--- src/rtl/axi4_mgr_sched_if.sv ---
// axi4_mgr_sched_if: requester-side and manager-side signals of the AXI4 manager scheduler.
interface axi4_mgr_sched_if #(
   parameter int NUM_REQ        = 2,
   parameter int AXI_ADDR_WIDTH = 32,
   parameter int AXI_DATA_WIDTH = 64
);
   logic [NUM_REQ-1:0]                wr_req_i, wr_gnt_o, wr_done_o;
   logic [NUM_REQ-1:0]                rd_req_i, rd_gnt_o, rd_done_o;
   logic [NUM_REQ*AXI_ADDR_WIDTH-1:0] wr_addr_i, rd_addr_i;
   logic [NUM_REQ*AXI_DATA_WIDTH-1:0] wr_data_i;
   logic                              wr_err_o, rd_err_o, spurious_o;
   logic [AXI_DATA_WIDTH-1:0]         rd_data_o, mgr_wr_data_o, mgr_rd_data_i;
   logic [AXI_ADDR_WIDTH-1:0]         mgr_wr_addr_o, mgr_rd_addr_o;
   logic [1:0]                        mgr_req_o, mgr_rsp_i;
   modport slave (
      input  wr_req_i, wr_addr_i, wr_data_i, rd_req_i, rd_addr_i, mgr_rsp_i, mgr_rd_data_i,
      output wr_gnt_o, wr_done_o, wr_err_o, rd_gnt_o, rd_done_o, rd_err_o, rd_data_o,
      output mgr_req_o, mgr_wr_addr_o, mgr_rd_addr_o, mgr_wr_data_o, spurious_o
   );
   modport master (
      output wr_req_i, wr_addr_i, wr_data_i, rd_req_i, rd_addr_i, mgr_rsp_i, mgr_rd_data_i,
      input  wr_gnt_o, wr_done_o, wr_err_o, rd_gnt_o, rd_done_o, rd_err_o, rd_data_o,
      input  mgr_req_o, mgr_wr_addr_o, mgr_rd_addr_o, mgr_wr_data_o, spurious_o
   );
endinterface

--- src/rtl/axi4_mgr_sched.sv ---
// axi4_mgr_sched: shares one single-transaction AXI4 manager among NUM_REQ requesters via independent round-robin write/read channels.
module axi4_mgr_sched #(
   parameter int NUM_REQ        = 2,
   parameter int AXI_ADDR_WIDTH = 32,
   parameter int AXI_DATA_WIDTH = 64,
   parameter int TIMEOUT_CYCLES = 1024
) (
   input logic             clk_i,
   input logic             rst_i,
   axi4_mgr_sched_if.slave bus
);
   localparam int AW = AXI_ADDR_WIDTH;
   localparam int DW = AXI_DATA_WIDTH;
   localparam int IW = $clog2(NUM_REQ);
   localparam int CW = TIMEOUT_CYCLES > 1 ? $clog2(TIMEOUT_CYCLES) : 1;
   localparam logic [CW-1:0] TMAX = CW'(TIMEOUT_CYCLES > 0 ? TIMEOUT_CYCLES - 1 : 0);
   typedef enum logic [1:0] {IDLE, BUSY, DONE} state_e;
   logic [NUM_REQ-1:0]    req [2];
   logic [NUM_REQ*AW-1:0] addr_in [2];
   logic [NUM_REQ-1:0]    gnt [2];
   logic [1:0]            busy;
   logic                  spurious_q;
   assign req[0]     = bus.wr_req_i;
   assign req[1]     = bus.rd_req_i;
   assign addr_in[0] = bus.wr_addr_i;
   assign addr_in[1] = bus.rd_addr_i;
   for (genvar c = 0; c < 2; c++) begin : g_ch
      state_e             state_q;
      logic [IW-1:0]      ptr_q, idx_q, win;
      logic [CW-1:0]      cnt_q;
      logic               any, req_q, err_q;
      logic [NUM_REQ-1:0] done_q;
      logic [AW-1:0]      addr_q;
      logic [DW-1:0]      data_q;
      // Scan downwards so the requester closest to ptr_q is the last (winning) assignment.
      always_comb begin
         win = ptr_q;
         any = 1'b0;
         for (int k = NUM_REQ - 1; k >= 0; k--) begin
            if (req[c][(int'(ptr_q) + k) % NUM_REQ]) begin
               win = IW'((int'(ptr_q) + k) % NUM_REQ);
               any = 1'b1;
            end
         end
      end
      assign gnt[c]  = (!rst_i && state_q == IDLE && any) ? NUM_REQ'(1) << win : '0;
      assign busy[c] = state_q == BUSY;
      always_ff @(posedge clk_i or posedge rst_i)
         if (rst_i) begin
            state_q <= IDLE;
            ptr_q   <= '0;
            idx_q   <= '0;
            cnt_q   <= '0;
            req_q   <= 1'b0;
            err_q   <= 1'b0;
            done_q  <= '0;
            addr_q  <= '0;
            data_q  <= '0;
         end else begin
            done_q <= '0;
            case (state_q)
               IDLE: if (any) begin
                  idx_q   <= win;
                  ptr_q   <= win == IW'(NUM_REQ - 1) ? '0 : win + 1'b1;
                  addr_q  <= addr_in[c][int'(win)*AW +: AW];
                  if (c == 0) data_q <= bus.wr_data_i[int'(win)*DW +: DW];
                  req_q   <= 1'b1;
                  cnt_q   <= '0;
                  state_q <= BUSY;
               end
               BUSY: begin
                  cnt_q <= cnt_q + 1'b1;
                  if (bus.mgr_rsp_i[c] || (TIMEOUT_CYCLES != 0 && cnt_q == TMAX)) begin
                     req_q   <= 1'b0;
                     err_q   <= !bus.mgr_rsp_i[c];
                     done_q  <= NUM_REQ'(1) << idx_q;
                     state_q <= DONE;
                     if (c == 1 && bus.mgr_rsp_i[c]) data_q <= bus.mgr_rd_data_i;
                  end
               end
               default: begin
                  err_q   <= 1'b0;
                  state_q <= IDLE;
               end
            endcase
         end
   end
   always_ff @(posedge clk_i or posedge rst_i)
      if (rst_i) spurious_q <= 1'b0;
      else       spurious_q <= spurious_q | (|(bus.mgr_rsp_i & ~busy));
   assign bus.wr_gnt_o      = gnt[0];
   assign bus.rd_gnt_o      = gnt[1];
   assign bus.wr_done_o     = g_ch[0].done_q;
   assign bus.rd_done_o     = g_ch[1].done_q;
   assign bus.wr_err_o      = g_ch[0].err_q;
   assign bus.rd_err_o      = g_ch[1].err_q;
   assign bus.rd_data_o     = g_ch[1].data_q;
   assign bus.mgr_req_o     = {g_ch[1].req_q, g_ch[0].req_q};
   assign bus.mgr_wr_addr_o = g_ch[0].addr_q;
   assign bus.mgr_rd_addr_o = g_ch[1].addr_q;
   assign bus.mgr_wr_data_o = g_ch[0].data_q;
   assign bus.spurious_o    = spurious_q;
endmodule

--- src/flat_wrapper.sv ---
// flat-port wrapper written by rule: the top's interface ports become plain ports
module axi4_mgr_sched_flat 
#(
   parameter int NUM_REQ        = 2,
   parameter int AXI_ADDR_WIDTH = 32,
   parameter int AXI_DATA_WIDTH = 64,
   parameter int TIMEOUT_CYCLES = 1024
)
  (clk_i, rst_i, bus_wr_req_i, bus_wr_addr_i, bus_wr_data_i, bus_rd_req_i, bus_rd_addr_i, bus_mgr_rsp_i, bus_mgr_rd_data_i, bus_wr_gnt_o, bus_wr_done_o, bus_wr_err_o, bus_rd_gnt_o, bus_rd_done_o, bus_rd_err_o, bus_rd_data_o, bus_mgr_req_o, bus_mgr_wr_addr_o, bus_mgr_rd_addr_o, bus_mgr_wr_data_o, bus_spurious_o);
  axi4_mgr_sched_if #(.NUM_REQ(NUM_REQ), .AXI_ADDR_WIDTH(AXI_ADDR_WIDTH), .AXI_DATA_WIDTH(AXI_DATA_WIDTH)) bus_i ();
  input logic clk_i;
  input logic rst_i;
  input wire logic [$bits(bus_i.wr_req_i)-1:0] bus_wr_req_i;
  input wire logic [$bits(bus_i.wr_addr_i)-1:0] bus_wr_addr_i;
  input wire logic [$bits(bus_i.wr_data_i)-1:0] bus_wr_data_i;
  input wire logic [$bits(bus_i.rd_req_i)-1:0] bus_rd_req_i;
  input wire logic [$bits(bus_i.rd_addr_i)-1:0] bus_rd_addr_i;
  input wire logic [$bits(bus_i.mgr_rsp_i)-1:0] bus_mgr_rsp_i;
  input wire logic [$bits(bus_i.mgr_rd_data_i)-1:0] bus_mgr_rd_data_i;
  output wire logic [$bits(bus_i.wr_gnt_o)-1:0] bus_wr_gnt_o;
  output wire logic [$bits(bus_i.wr_done_o)-1:0] bus_wr_done_o;
  output wire logic [$bits(bus_i.wr_err_o)-1:0] bus_wr_err_o;
  output wire logic [$bits(bus_i.rd_gnt_o)-1:0] bus_rd_gnt_o;
  output wire logic [$bits(bus_i.rd_done_o)-1:0] bus_rd_done_o;
  output wire logic [$bits(bus_i.rd_err_o)-1:0] bus_rd_err_o;
  output wire logic [$bits(bus_i.rd_data_o)-1:0] bus_rd_data_o;
  output wire logic [$bits(bus_i.mgr_req_o)-1:0] bus_mgr_req_o;
  output wire logic [$bits(bus_i.mgr_wr_addr_o)-1:0] bus_mgr_wr_addr_o;
  output wire logic [$bits(bus_i.mgr_rd_addr_o)-1:0] bus_mgr_rd_addr_o;
  output wire logic [$bits(bus_i.mgr_wr_data_o)-1:0] bus_mgr_wr_data_o;
  output wire logic [$bits(bus_i.spurious_o)-1:0] bus_spurious_o;
  assign bus_i.wr_req_i = bus_wr_req_i;
  assign bus_i.wr_addr_i = bus_wr_addr_i;
  assign bus_i.wr_data_i = bus_wr_data_i;
  assign bus_i.rd_req_i = bus_rd_req_i;
  assign bus_i.rd_addr_i = bus_rd_addr_i;
  assign bus_i.mgr_rsp_i = bus_mgr_rsp_i;
  assign bus_i.mgr_rd_data_i = bus_mgr_rd_data_i;
  assign bus_wr_gnt_o = bus_i.wr_gnt_o;
  assign bus_wr_done_o = bus_i.wr_done_o;
  assign bus_wr_err_o = bus_i.wr_err_o;
  assign bus_rd_gnt_o = bus_i.rd_gnt_o;
  assign bus_rd_done_o = bus_i.rd_done_o;
  assign bus_rd_err_o = bus_i.rd_err_o;
  assign bus_rd_data_o = bus_i.rd_data_o;
  assign bus_mgr_req_o = bus_i.mgr_req_o;
  assign bus_mgr_wr_addr_o = bus_i.mgr_wr_addr_o;
  assign bus_mgr_rd_addr_o = bus_i.mgr_rd_addr_o;
  assign bus_mgr_wr_data_o = bus_i.mgr_wr_data_o;
  assign bus_spurious_o = bus_i.spurious_o;
  axi4_mgr_sched #(.NUM_REQ(NUM_REQ), .AXI_ADDR_WIDTH(AXI_ADDR_WIDTH), .AXI_DATA_WIDTH(AXI_DATA_WIDTH), .TIMEOUT_CYCLES(TIMEOUT_CYCLES)) u_core (.clk_i(clk_i), .rst_i(rst_i), .bus(bus_i));
endmodule
--- config.mk ---
export PLATFORM = ihp-sg13g2
export DESIGN_NAME = axi4_mgr_sched_flat
export DESIGN_NICKNAME = d
export VERILOG_FILES = /design/src/rtl/axi4_mgr_sched_if.sv /design/src/rtl/axi4_mgr_sched.sv /design/src/flat_wrapper.sv
export SDC_FILE = /design/constraint.sdc
export NUM_CORES = 1
export LEC_CHECK = 0
export ABC_AREA = 1
export BUFFER_PORTS_ARGS = -buffer_cell sg13g2_buf_1
export CAP_MARGIN = 20
export CORE_ASPECT_RATIO = 0.8
export CORE_UTILIZATION = 35
export CTS_CLUSTER_SIZE = 4
export DETAILED_ROUTE_END_ITERATION = 12
export PLACE_DENSITY = 0.59
export SYNTH_ARGS = -nofsm -noshare
export SYNTH_HDL_FRONTEND = slang
export SYNTH_SLANG_ARGS = --single-unit
--- constraint.sdc ---
create_clock -name clk_i -period 8.2 [get_ports clk_i]
set_clock_uncertainty 0.15 [all_clocks]
set_input_delay 1.64 -clock clk_i [delete_from_list [all_inputs] [get_ports clk_i]]
set_output_delay 1.64 -clock clk_i [all_outputs]
set_load 0.02 [all_outputs]
=== Word level (Yosys, flattened, before mapping) ===
Cells that the tools add are included.

* Div/mod/pow operators: 0
* Shift operators: 7
* Add/subtract/negate cells: 6
* Order comparisons: 4
* Mux-type cells: 46
* Equal/unequal tests: 8
* Reduce and logical (&&, ||, !) cells: 25
* Bitwise operators: 7
* $mul: 0

{| class="wikitable"
|+ Operator list
! cell !! number
|-
| variable part select 128 x 8 -> 64 bit || 1
|-
| variable part select 64 x 7 -> 32 bit || 2
|-
| case mux 10 bit (2 select lines) || 2
|-
| 2-to-1 mux 1 bit || 26
|-
| adder 10 x 1 -> 10 bit (second input constant) || 2
|-
| equality test 10 bit (second input constant) || 2
|-
| 2-to-1 mux 10 bit || 2
|-
| 2-to-1 mux 2 bit || 10
|-
| AND reduction 2 bit || 8
|-
| AND reduction 3 bit || 3
|-
| case mux 1 bit (2 select lines) || 4
|-
| case mux 2 bit (2 select lines) || 2
|-
| left shift 1 x 1 -> 2 bit (first input constant) || 4
|-
| < comparator 2 x 3 -> 1 bit (second input constant) || 2
|-
| adder 1 bit (second input constant) || 4
|-
| equality test 2 x 1 -> 1 bit (second input constant) || 2
|-
| logical AND 1 bit || 4
|-
| zero test 2 bit || 2
|-
| < comparator 1 x 2 -> 1 bit (second input constant) || 2
|-
| != test 2 x 1 -> 1 bit (second input constant) || 2
|-
| != test 2 bit (second input constant) || 2
|-
| nonzero test 2 bit || 2
|-
| zero test 1 bit || 3
|-
| AND 1 bit (first input constant) || 2
|-
| other kinds (6) || 8
|}

* Memories kept: 0
* Memory bits (read-only): 0
* Memory bits (writable): 0
* Bits in registers: 229
* Latch bits: 0
* Input port bits: 328

=== Logic depth before layout (Yosys ltp) ===
Gate-level depths: netlist of the first run.

* Word-level depth: 9
* Gate-level depth with buffers: 11
* Depth with buffers taken out: 8

=== Least setup slack after synthesis of the first run ===
Ideal clock, no wire load.

* Path type: input -> output
* From: input rst_i
* To: output bus_wr_gnt_o[1]
* Buffers on the path: 0
* Required time: 6410 ps
* Stages on the path: 2
* Slack: 952 ps
* Data arrival time: 5458 ps
* Path through: inv_1 > and2_1

* Longest elaborated chain between the ends: 4

{| class="wikitable"
|+ RTL lines
! element !! RTL line !! text
|-
| from (decl) || flat_wrapper.sv:12 || <nowiki>input logic rst_i;</nowiki>
|-
| zero test 1 bit || axi4_mgr_sched.sv:46 || <nowiki>assign gnt[c] = (!rst_i && state_q == IDLE && any) ? NUM_REQ'(1) << win : '0;</nowiki>
|-
| logical AND 1 bit (2 in a row) || axi4_mgr_sched.sv:46 ||
|-
| 2-to-1 mux 2 bit || axi4_mgr_sched.sv:46 ||
|-
| to (decl) || flat_wrapper.sv:20 || <nowiki>output wire logic [$bits(bus_i.wr_gnt_o)-1:0] bus_wr_gnt_o;</nowiki>
|}

Every way passes these cells.

=== Worst setup path after layout of the first run ===
* From: input bus_rd_req_i[1]
* To: output bus_rd_gnt_o[1]

* Longest elaborated chain between the ends: 7
* Elaborated cells between the ends (all ways): 12

{| class="wikitable"
|+ RTL lines
! element !! RTL line !! text
|-
| from (decl) || flat_wrapper.sv:16 || <nowiki>input wire logic [$bits(bus_i.rd_req_i)-1:0] bus_rd_req_i;</nowiki>
|-
| 2-to-1 mux 1 bit (implied by the code) (3 in a row) || axi4_mgr_sched.sv:40 || <nowiki>if (req[c][(int'(ptr_q) + k) % NUM_REQ]) begin</nowiki>
|-
| 2-to-1 mux 1 bit (2 in a row) || axi4_mgr_sched.sv:40 ||
|-
| left shift 1 x 1 -> 2 bit / logical AND 1 bit (equally long branches) || axi4_mgr_sched.sv:46 ||
|-
| 2-to-1 mux 2 bit (*) || axi4_mgr_sched.sv:46 ||
|-
| to (decl) || flat_wrapper.sv:23 || <nowiki>output wire logic [$bits(bus_i.rd_gnt_o)-1:0] bus_rd_gnt_o;</nowiki>
|}

Every way passes the cells marked *; elsewhere a longest branch is shown, timed or not. The select of a mux whose other input is x is not followed.

==> summary.md, run 1 <==
| Metric | Value |
|---|---|
| Worst Setup EP | `bus_rd_gnt_o[1]` |
| Tcrit/Tclk final | `0.516` |
| Most instantiated library cell after synthesis | `nand2_1` |
| Critical path type | `input port to output port` |
| Failing checks | `max-fanout violations` |
| Non-Filler Instances | `1694` |
| Ant diodes | `0` |
| Top cell type's share of synthesized area | `0.610` |
| Peak supply drop | `6.95 mV` |
| Slew headroom | `0.864` |
| Worst slew pin tran | `0.342 ns` |
| First-pass GRT wire length | `76700 microns` |
| Reg2reg path depth | `14` |
| Synth-to-layout area growth | `41.3%` |
| Status | `finished with violations` |
| Max-fanout violation count | `1` |
| Synth cell types | `23` |
| Startpoint types | `input port` |
| Syn. warnings | `1` |
| Row count | `53` |
| Leakage | `1770 nW` |
| Worst Setup SP | `bus_rd_req_i[1]` |
| CP Capture Type | `output port` |
| Net Count, Synth | `1358` |
| Drt total wl | `52700 microns` |
| Sequential share of the synthesized area | `0.610` |
| Pre-Repair DR Iteration Count | `4` |
| Reg2reg end | `u_core.bus.mgr_wr_data_o[41]` |
| Syn avg cell area | `17.9 sq um` |
| Worst-path cell chain | `buf_1 -> nand2_1 -> a21oi_1 -> nor2b_1 -> inv_1 -> nor2_1 -> buf_1` |
| Tap cells | `0` |
| Via density per instance | `5.43` |
| Clock latency on the worst-skew pair | `0.38 ns` |
| Layout cell share with drive strength beyond 1 | `0.0602` |
| CP Data Arrival Time | `2.44 ns` |
| Fin nets | `2016` |
| Num CTS Buffers | `75` |
| Max Clock Freq | `0.236 GHz` |
| Port Buffers | `532` |
| R2r startpoint | `u_core.g_ch[0].state_q[1]` |
| Max-Cap Viols | `0` |
| Area of the core | `51300 sq um` |
| DRT iter0 DRCs | `448` |
| CTS tree | `done` |
| Max Root-Sink Buffers | `3` |
| DP Wirelength | `44200 microns` |
| Post-CTS sizing | `0` |
| CTS root buf | `buf_8` |
| Die width | `291 microns` |
| Top cells by area, synth | `dfrbpq_1 (61%), nand2_1 (16%), nand3_1 (6.6%)` |
| Slowest cell on the critical path | `nor2b_1` |
| Post-route ant nets | `0` |
| Hold buffers post-CTS | `0` |
| Synthesized instance count | `1030` |
| Reg2Reg Setup Slack | `5.68 ns` |
| Placed insts | `1611` |
| Initial antenna violation count | `0` |
| PD cells | `218 nW/um^2` |
| Post-synth top cells | `nand2_1 (416), dfrbpq_1 (229), nand3_1 (133)` |
| I/O pin count | `533` |
| RSZ-0062 raised after global routing | `false` |
| Starting Density | `0.359` |
| Fin. Hold Viols | `0` |
| Total congestion overflow | `0` |
| Worst path max stage delay | `0.26 ns` |
| H-tree levels | `4` |
| Setup TNS | `0 ns` |
| Post-Syn Area | `18400 sq um` |
| Post-CTS Setup Repair Bufs | `0` |
| Crit path max fanout | `8` |
| Worst hold path class | `flop to flop` |
| Vias in the first global route | `10283` |
| Routed via count | `9203` |
| Max Slew Vio Count | `0` |
| Clk sink count | `229` |
| Power, Total | `5.66 mW` |
| Die Ht | `240 microns` |
| Cell mode on critical path | `buf_1` |
| Min cycle time layout | `4.23 ns` |
| Clock transition at the registers of the reported paths | `0.02 ns` |
| Top_reg_cell synth | `dfrbpq_1` |
| Drt wl/cell | `31.1 microns` |
| Area leader, netlist | `dfrbpq_1` |
| Final Setup Violations | `0` |
| Routability cong. | `0.646` |
| Gr usage total | `0.0967` |
| Die area | `69900 sq um` |
| Largest net degree at the start of global routing | `17` |
| Synthesized flop and latch total | `229` |
| CP required | `6.41 ns` |
| # DRC | `0` |
## critical path: cells and delay by family
kind / cells / cell delay (ns)
simple gates: 3 / 0.38
buf+inv: 3 / 0.31
compound gates: 1 / 0.10
## cell type report
type	count	area, sq um
flip-flops and latches	229	11200
repair buffers	636	4620
multi-input cells	709	6270
clock buffers	81	3650
fillers	2894	25300
clock inverters	2	12.7
inverters	37	209
## worst min-delay path by stage
stage / from / endpoint / cells past startpoint
final: u_core.g_ch[0].idx_q / u_core.bus.wr_done_o[0] / 1
after global placement: u_core.g_ch[1].idx_q / u_core.bus.rd_done_o[0] / 1
after floorplan: u_core.g_ch[1].idx_q / u_core.bus.rd_done_o[0] / 1
after global routing: u_core.g_ch[1].idx_q / u_core.bus.rd_done_o[0] / 1
after CTS: u_core.g_ch[0].idx_q / u_core.bus.wr_done_o[0] / 1
after detailed placement: u_core.g_ch[0].idx_q / u_core.bus.wr_done_o[0] / 1
## cell usage in the layout, fill, tap and decap left out, types with 7 or more instances in the layout
master	instances
nor2_1	23
nor2b_1	7
nand3_1	133
o21ai_1	8
inv_1	36
a21oi_1	21
buf_1	636
buf_16	80
nor2_2	7
mux2_1	64
dfrbpq_1	229
nand2_2	10
nor3_1	10
nand2_1	416
## kinds of logic after synthesis
logic type | Yosys count | synth area share
buffers and inverters | 92 | 0.0488
DFF | 229 | 0.610
and+or+nand+nor | 611 | 0.260
muxes | 64 | 0.0631
AOI/OAI and AO/OA | 34 | 0.0178
## routing by layer
layer   up-vias  track usage  wire length [microns]
Metal4        4     0.000429                    322
Metal3       84        0.185                  28300
Metal5        -     0.000885                    146
Metal2     4276        0.201                  24000
Metal1     4839            -                      -
## flip-flops by register name, indices dropped and copies added, names as in the netlist, 2 cells and up
name                      cells
u_core.g_ch.req_q             2
u_core.bus.wr_done_o          2
u_core.g_ch.ptr_q             2
u_core.bus.mgr_wr_addr_o     32
u_core.bus.rd_data_o         64
u_core.g_ch.idx_q             2
u_core.bus.mgr_rd_addr_o     32
u_core.bus.mgr_wr_data_o     64
u_core.g_ch.cnt_q            20
u_core.bus.rd_done_o          2
u_core.g_ch.state_q           4
## power breakdown
group / switching (mW) / internal, mW
Sequential: 0.177 / 2.23
Clock: 0.484 / 1.42
Combinational: 0.870 / 0.485
## per-stage QoR
stage / hold slack [ns] / area (sq um) / setup WS [ns] / util
final: 0.0950 / 26000 / 3.97 / 0.507
after global routing: 0.112 / 26000 / 3.87 / 0.507
after CTS: 0.0968 / 26000 / 3.99 / 0.507
after detailed placement: 0.0910 / 22300 / 4.00 / 0.435
after global placement: 0.0870 / 22300 / 4.00 / 0.435
after floorplan: 0.0821 / 18400 / 0.952 / -
No activity file was read; power rests on OpenSTA's default activity.
==> inputs of run 2 (changes only) <==
==> constraint.sdc (replaced) <==
create_clock -name clk_i -period 4.25 [get_ports clk_i]
set_clock_uncertainty 0.15 [all_clocks]
set_input_delay 0.85 -clock clk_i [delete_from_list [all_inputs] [get_ports clk_i]]
set_output_delay 0.85 -clock clk_i [all_outputs]
set_load 0.02 [all_outputs]
==> run 2 against run 1 <==
The run still ends with max-fanout violations unresolved. Global-route usage shrank 0.091 points. Routed wire length fell by 1.1%. Hold slack lost 0.0037 ns. Die area stayed put. Utilization barely moved. Register-to-register slack got worse by 3.5 ns. Final cell count rose by 0.12%. Design area hardly changed. Clock power grew 93%. Sequential power up 94%. Setup slack worse by 2.5 ns. Combinational power increased by 91%. Critical path type unchanged. Highest routed layer unchanged.
==> summary.md, run 2 (same netlist as run 1, synthesis figures left out) <==
| Metric | Value |
|---|---|
| Status | `finished with violations` |
| Failing checks | `max-fanout violations` |
| Die Ht | `240 microns (unchanged)` |
| Clock latency on the worst-skew pair | `0.38 ns (about the same)` |
| Routed via count | `9160 (-0.47%)` |
| WL Metal3 | `28300 microns (about the same)` |
| Post-route ant nets | `0 (unchanged)` |
| RSZ-0062 raised after global routing | `false` |
| Most frequent cells in the layout | `buf_1 (638), nand2_1 (416), dfrbpq_1 (229)` |
| Startpoint types | `input port` |
| Largest net degree at the start of global routing | `17 (unchanged)` |
| Metal4 routed WL | `499 microns (+55%)` |
| CP required | `3.25 ns (-3.16 ns)` |
| Max-fanout violation count | `1 (unchanged)` |
| Worst hold path class | `flop to flop` |
| Fin nets | `2018 (+0.099%)` |
| Routability cong. | `0.657 (+1.7%)` |
| Setup TNS | `0 ns (unchanged)` |
| Peak supply drop | `7.86 mV (+13%)` |
| Die width | `291 microns (unchanged)` |
| CP Capture Type | `output port` |
| # DRC | `0 (unchanged)` |
| Via density per instance | `5.40 (-0.58%)` |
| Max-Cap Viols | `0 (unchanged)` |
| Leakage | `1780 nW (+0.28%)` |
| Die area | `69900 sq um (unchanged)` |
| CTS tree | `done` |
| Design Area, Final | `26000 sq um (about the same)` |
| Layout cell share with drive strength beyond 1 | `0.0607 (+0.000519)` |
| First-pass GRT wire length | `76800 microns (about the same)` |
| Filler cells | `2876 (-0.62%)` |
| Tap cells | `0 (unchanged)` |
| Clk sink count | `229 (unchanged)` |
| Max Slew Vio Count | `0 (unchanged)` |
| Vias in the first global route | `10270 (-0.13%)` |
| Synth-to-layout area growth | `41.4% (about the same)` |
| Worst slew pin tran | `0.315 ns (-0.0266 ns)` |
| Max Clock Freq | `0.365 GHz` |
| Initial antenna violation count | `0 (unchanged)` |
| Slew headroom | `0.874 (+0.0106)` |
| Row count | `53 (unchanged)` |
| Final Setup Violations | `0 (unchanged)` |
| Dpl cell area | `22300 sq um (about the same)` |
| Drt total wl | `52200 microns (-1.1%)` |
| H-tree levels | `4 (unchanged)` |
| Metal2 Routed Length | `23400 microns (-2.6%)` |
| Commonest non-fill, non-tap cell in the layout | `buf_1` |
| Clock transition at the registers of the reported paths | `0.02 ns (about the same)` |
| Pre-Repair DR Iteration Count | `5 (+1)` |
| Area of the core | `51300 sq um (unchanged)` |
| Cell mode on critical path | `nor2_1` |
| DRT iter0 DRCs | `386 (-14%)` |
| Worst path max stage delay | `0.18 ns (-0.08 ns)` |
| Min cycle time layout | `2.74 ns` |
| Worst-path cell chain | `buf_1 -> nor2_1 -> nor2_1 -> nand2_2 -> nor2_2 -> inv_1 -> nor2_1 -> buf_1` |
| DP Wirelength | `43500 microns (-1.6%)` |
| CP Data Arrival Time | `1.74 ns (-0.70 ns)` |
| Starting Density | `0.359 (unchanged)` |
| Hold buffers post-CTS | `0 (unchanged)` |
| Buf/Inv on CP | `3 (unchanged)` |
| Slowest cell on the critical path | `nor2_2` |
| CP top delay family | `simple AND/OR/NAND/NOR gates` |
| PD cells | `419 nW/um^2 (+92%)` |
| Num CTS Buffers | `75 (unchanged)` |
| Post-CTS sizing | `0 (unchanged)` |
| Gr usage total | `0.0958 (-0.000910)` |
| Fin. Hold Viols | `0 (unchanged)` |
| Total congestion overflow | `0 (unchanged)` |
| CTS root buf | `buf_8` |
| Post-CTS Setup Repair Bufs | `0 (unchanged)` |
| Crit path max fanout | `8 (unchanged)` |
| Drt wl/cell | `30.8 microns (-1.2%)` |
| Ant diodes | `0 (unchanged)` |
| Tcrit/Tclk final | `0.645` |
| Critical path type | `input port to output port` |
| Max Root-Sink Buffers | `3 (unchanged)` |
| I/O pin count | `533 (unchanged)` |
| Port Buffers | `532 (unchanged)` |
-- run 2: worst register-to-register path: stages (launching register included) --
cell and delay [ns]:
dfrbpq_1 0.21, nor2_2 0.22, inv_4 0.07, nand2_2 0.09
buf_1 0.18, buf_1 0.18, buf_1 0.17, buf_1 0.19
buf_1 0.16, buf_1 0.19, nand2_1 0.09, nand3_1 0.05
-- run 2: per-stage QoR --
stage               hold slack, ns  power [mW]  utilization  cells  worst slack (ns)
global route                 0.104        11.4        0.507   1696              1.38
floorplan                   0.0821        6.30            -   1030             0.367
detailed placement          0.0858        7.26        0.436   1613              1.43
CTS                         0.0897        11.0        0.507   1696              1.48
global placement            0.0869        7.24        0.436   1613              1.51
finish                      0.0913        10.9        0.507   1696              1.51
-- run 2: final cells by class --
class | count | area (sq um) | share of cell area
sequential | 229 | 11200 | 0.432
clock inverter | 2 | 12.7 | 0.000489
multi-input combinational | 709 | 6270 | 0.241
timing repair buffer | 638 | 4630 | 0.178
clock buffer | 81 | 3650 | 0.140
inverter | 37 | 210 | 0.00810
-- run 2: where the power goes --
group          total [mW]  switching, mW  internal [mW]
combinational        2.58           1.64          0.936
clock                3.68          0.935           2.74
sequential           4.65          0.350           4.30
-- run 2: routing by layer --
metal   up-vias  GRT usage  share of wire
Metal2     4209      0.196           0.45
Metal4        2   0.000490         0.0096
Metal5        -          0        0.00012
Metal1     4846          -              -
Metal3      103      0.186           0.54
-- run 2: worst paths after layout --
kind                                           startpoint                            to  slack, ns  cells after the start
worst max-delay path                      bus_wr_req_i[1]               bus_wr_gnt_o[0]       1.51                      8
worst max register to register  u_core.g_ch[0].state_q[1]  u_core.bus.mgr_wr_data_o[21]       2.17                     11
max in group asynchronous                           rst_i  u_core.bus.mgr_wr_addr_o[19]       2.04                      7
worst min-delay path                 u_core.g_ch[1].idx_q       u_core.bus.rd_done_o[0]       0.09                      1
min in group asynchronous                           rst_i      u_core.bus.rd_data_o[61]       0.70                      2
worst min register to register       u_core.g_ch[1].idx_q       u_core.bus.rd_done_o[0]       0.09                      1
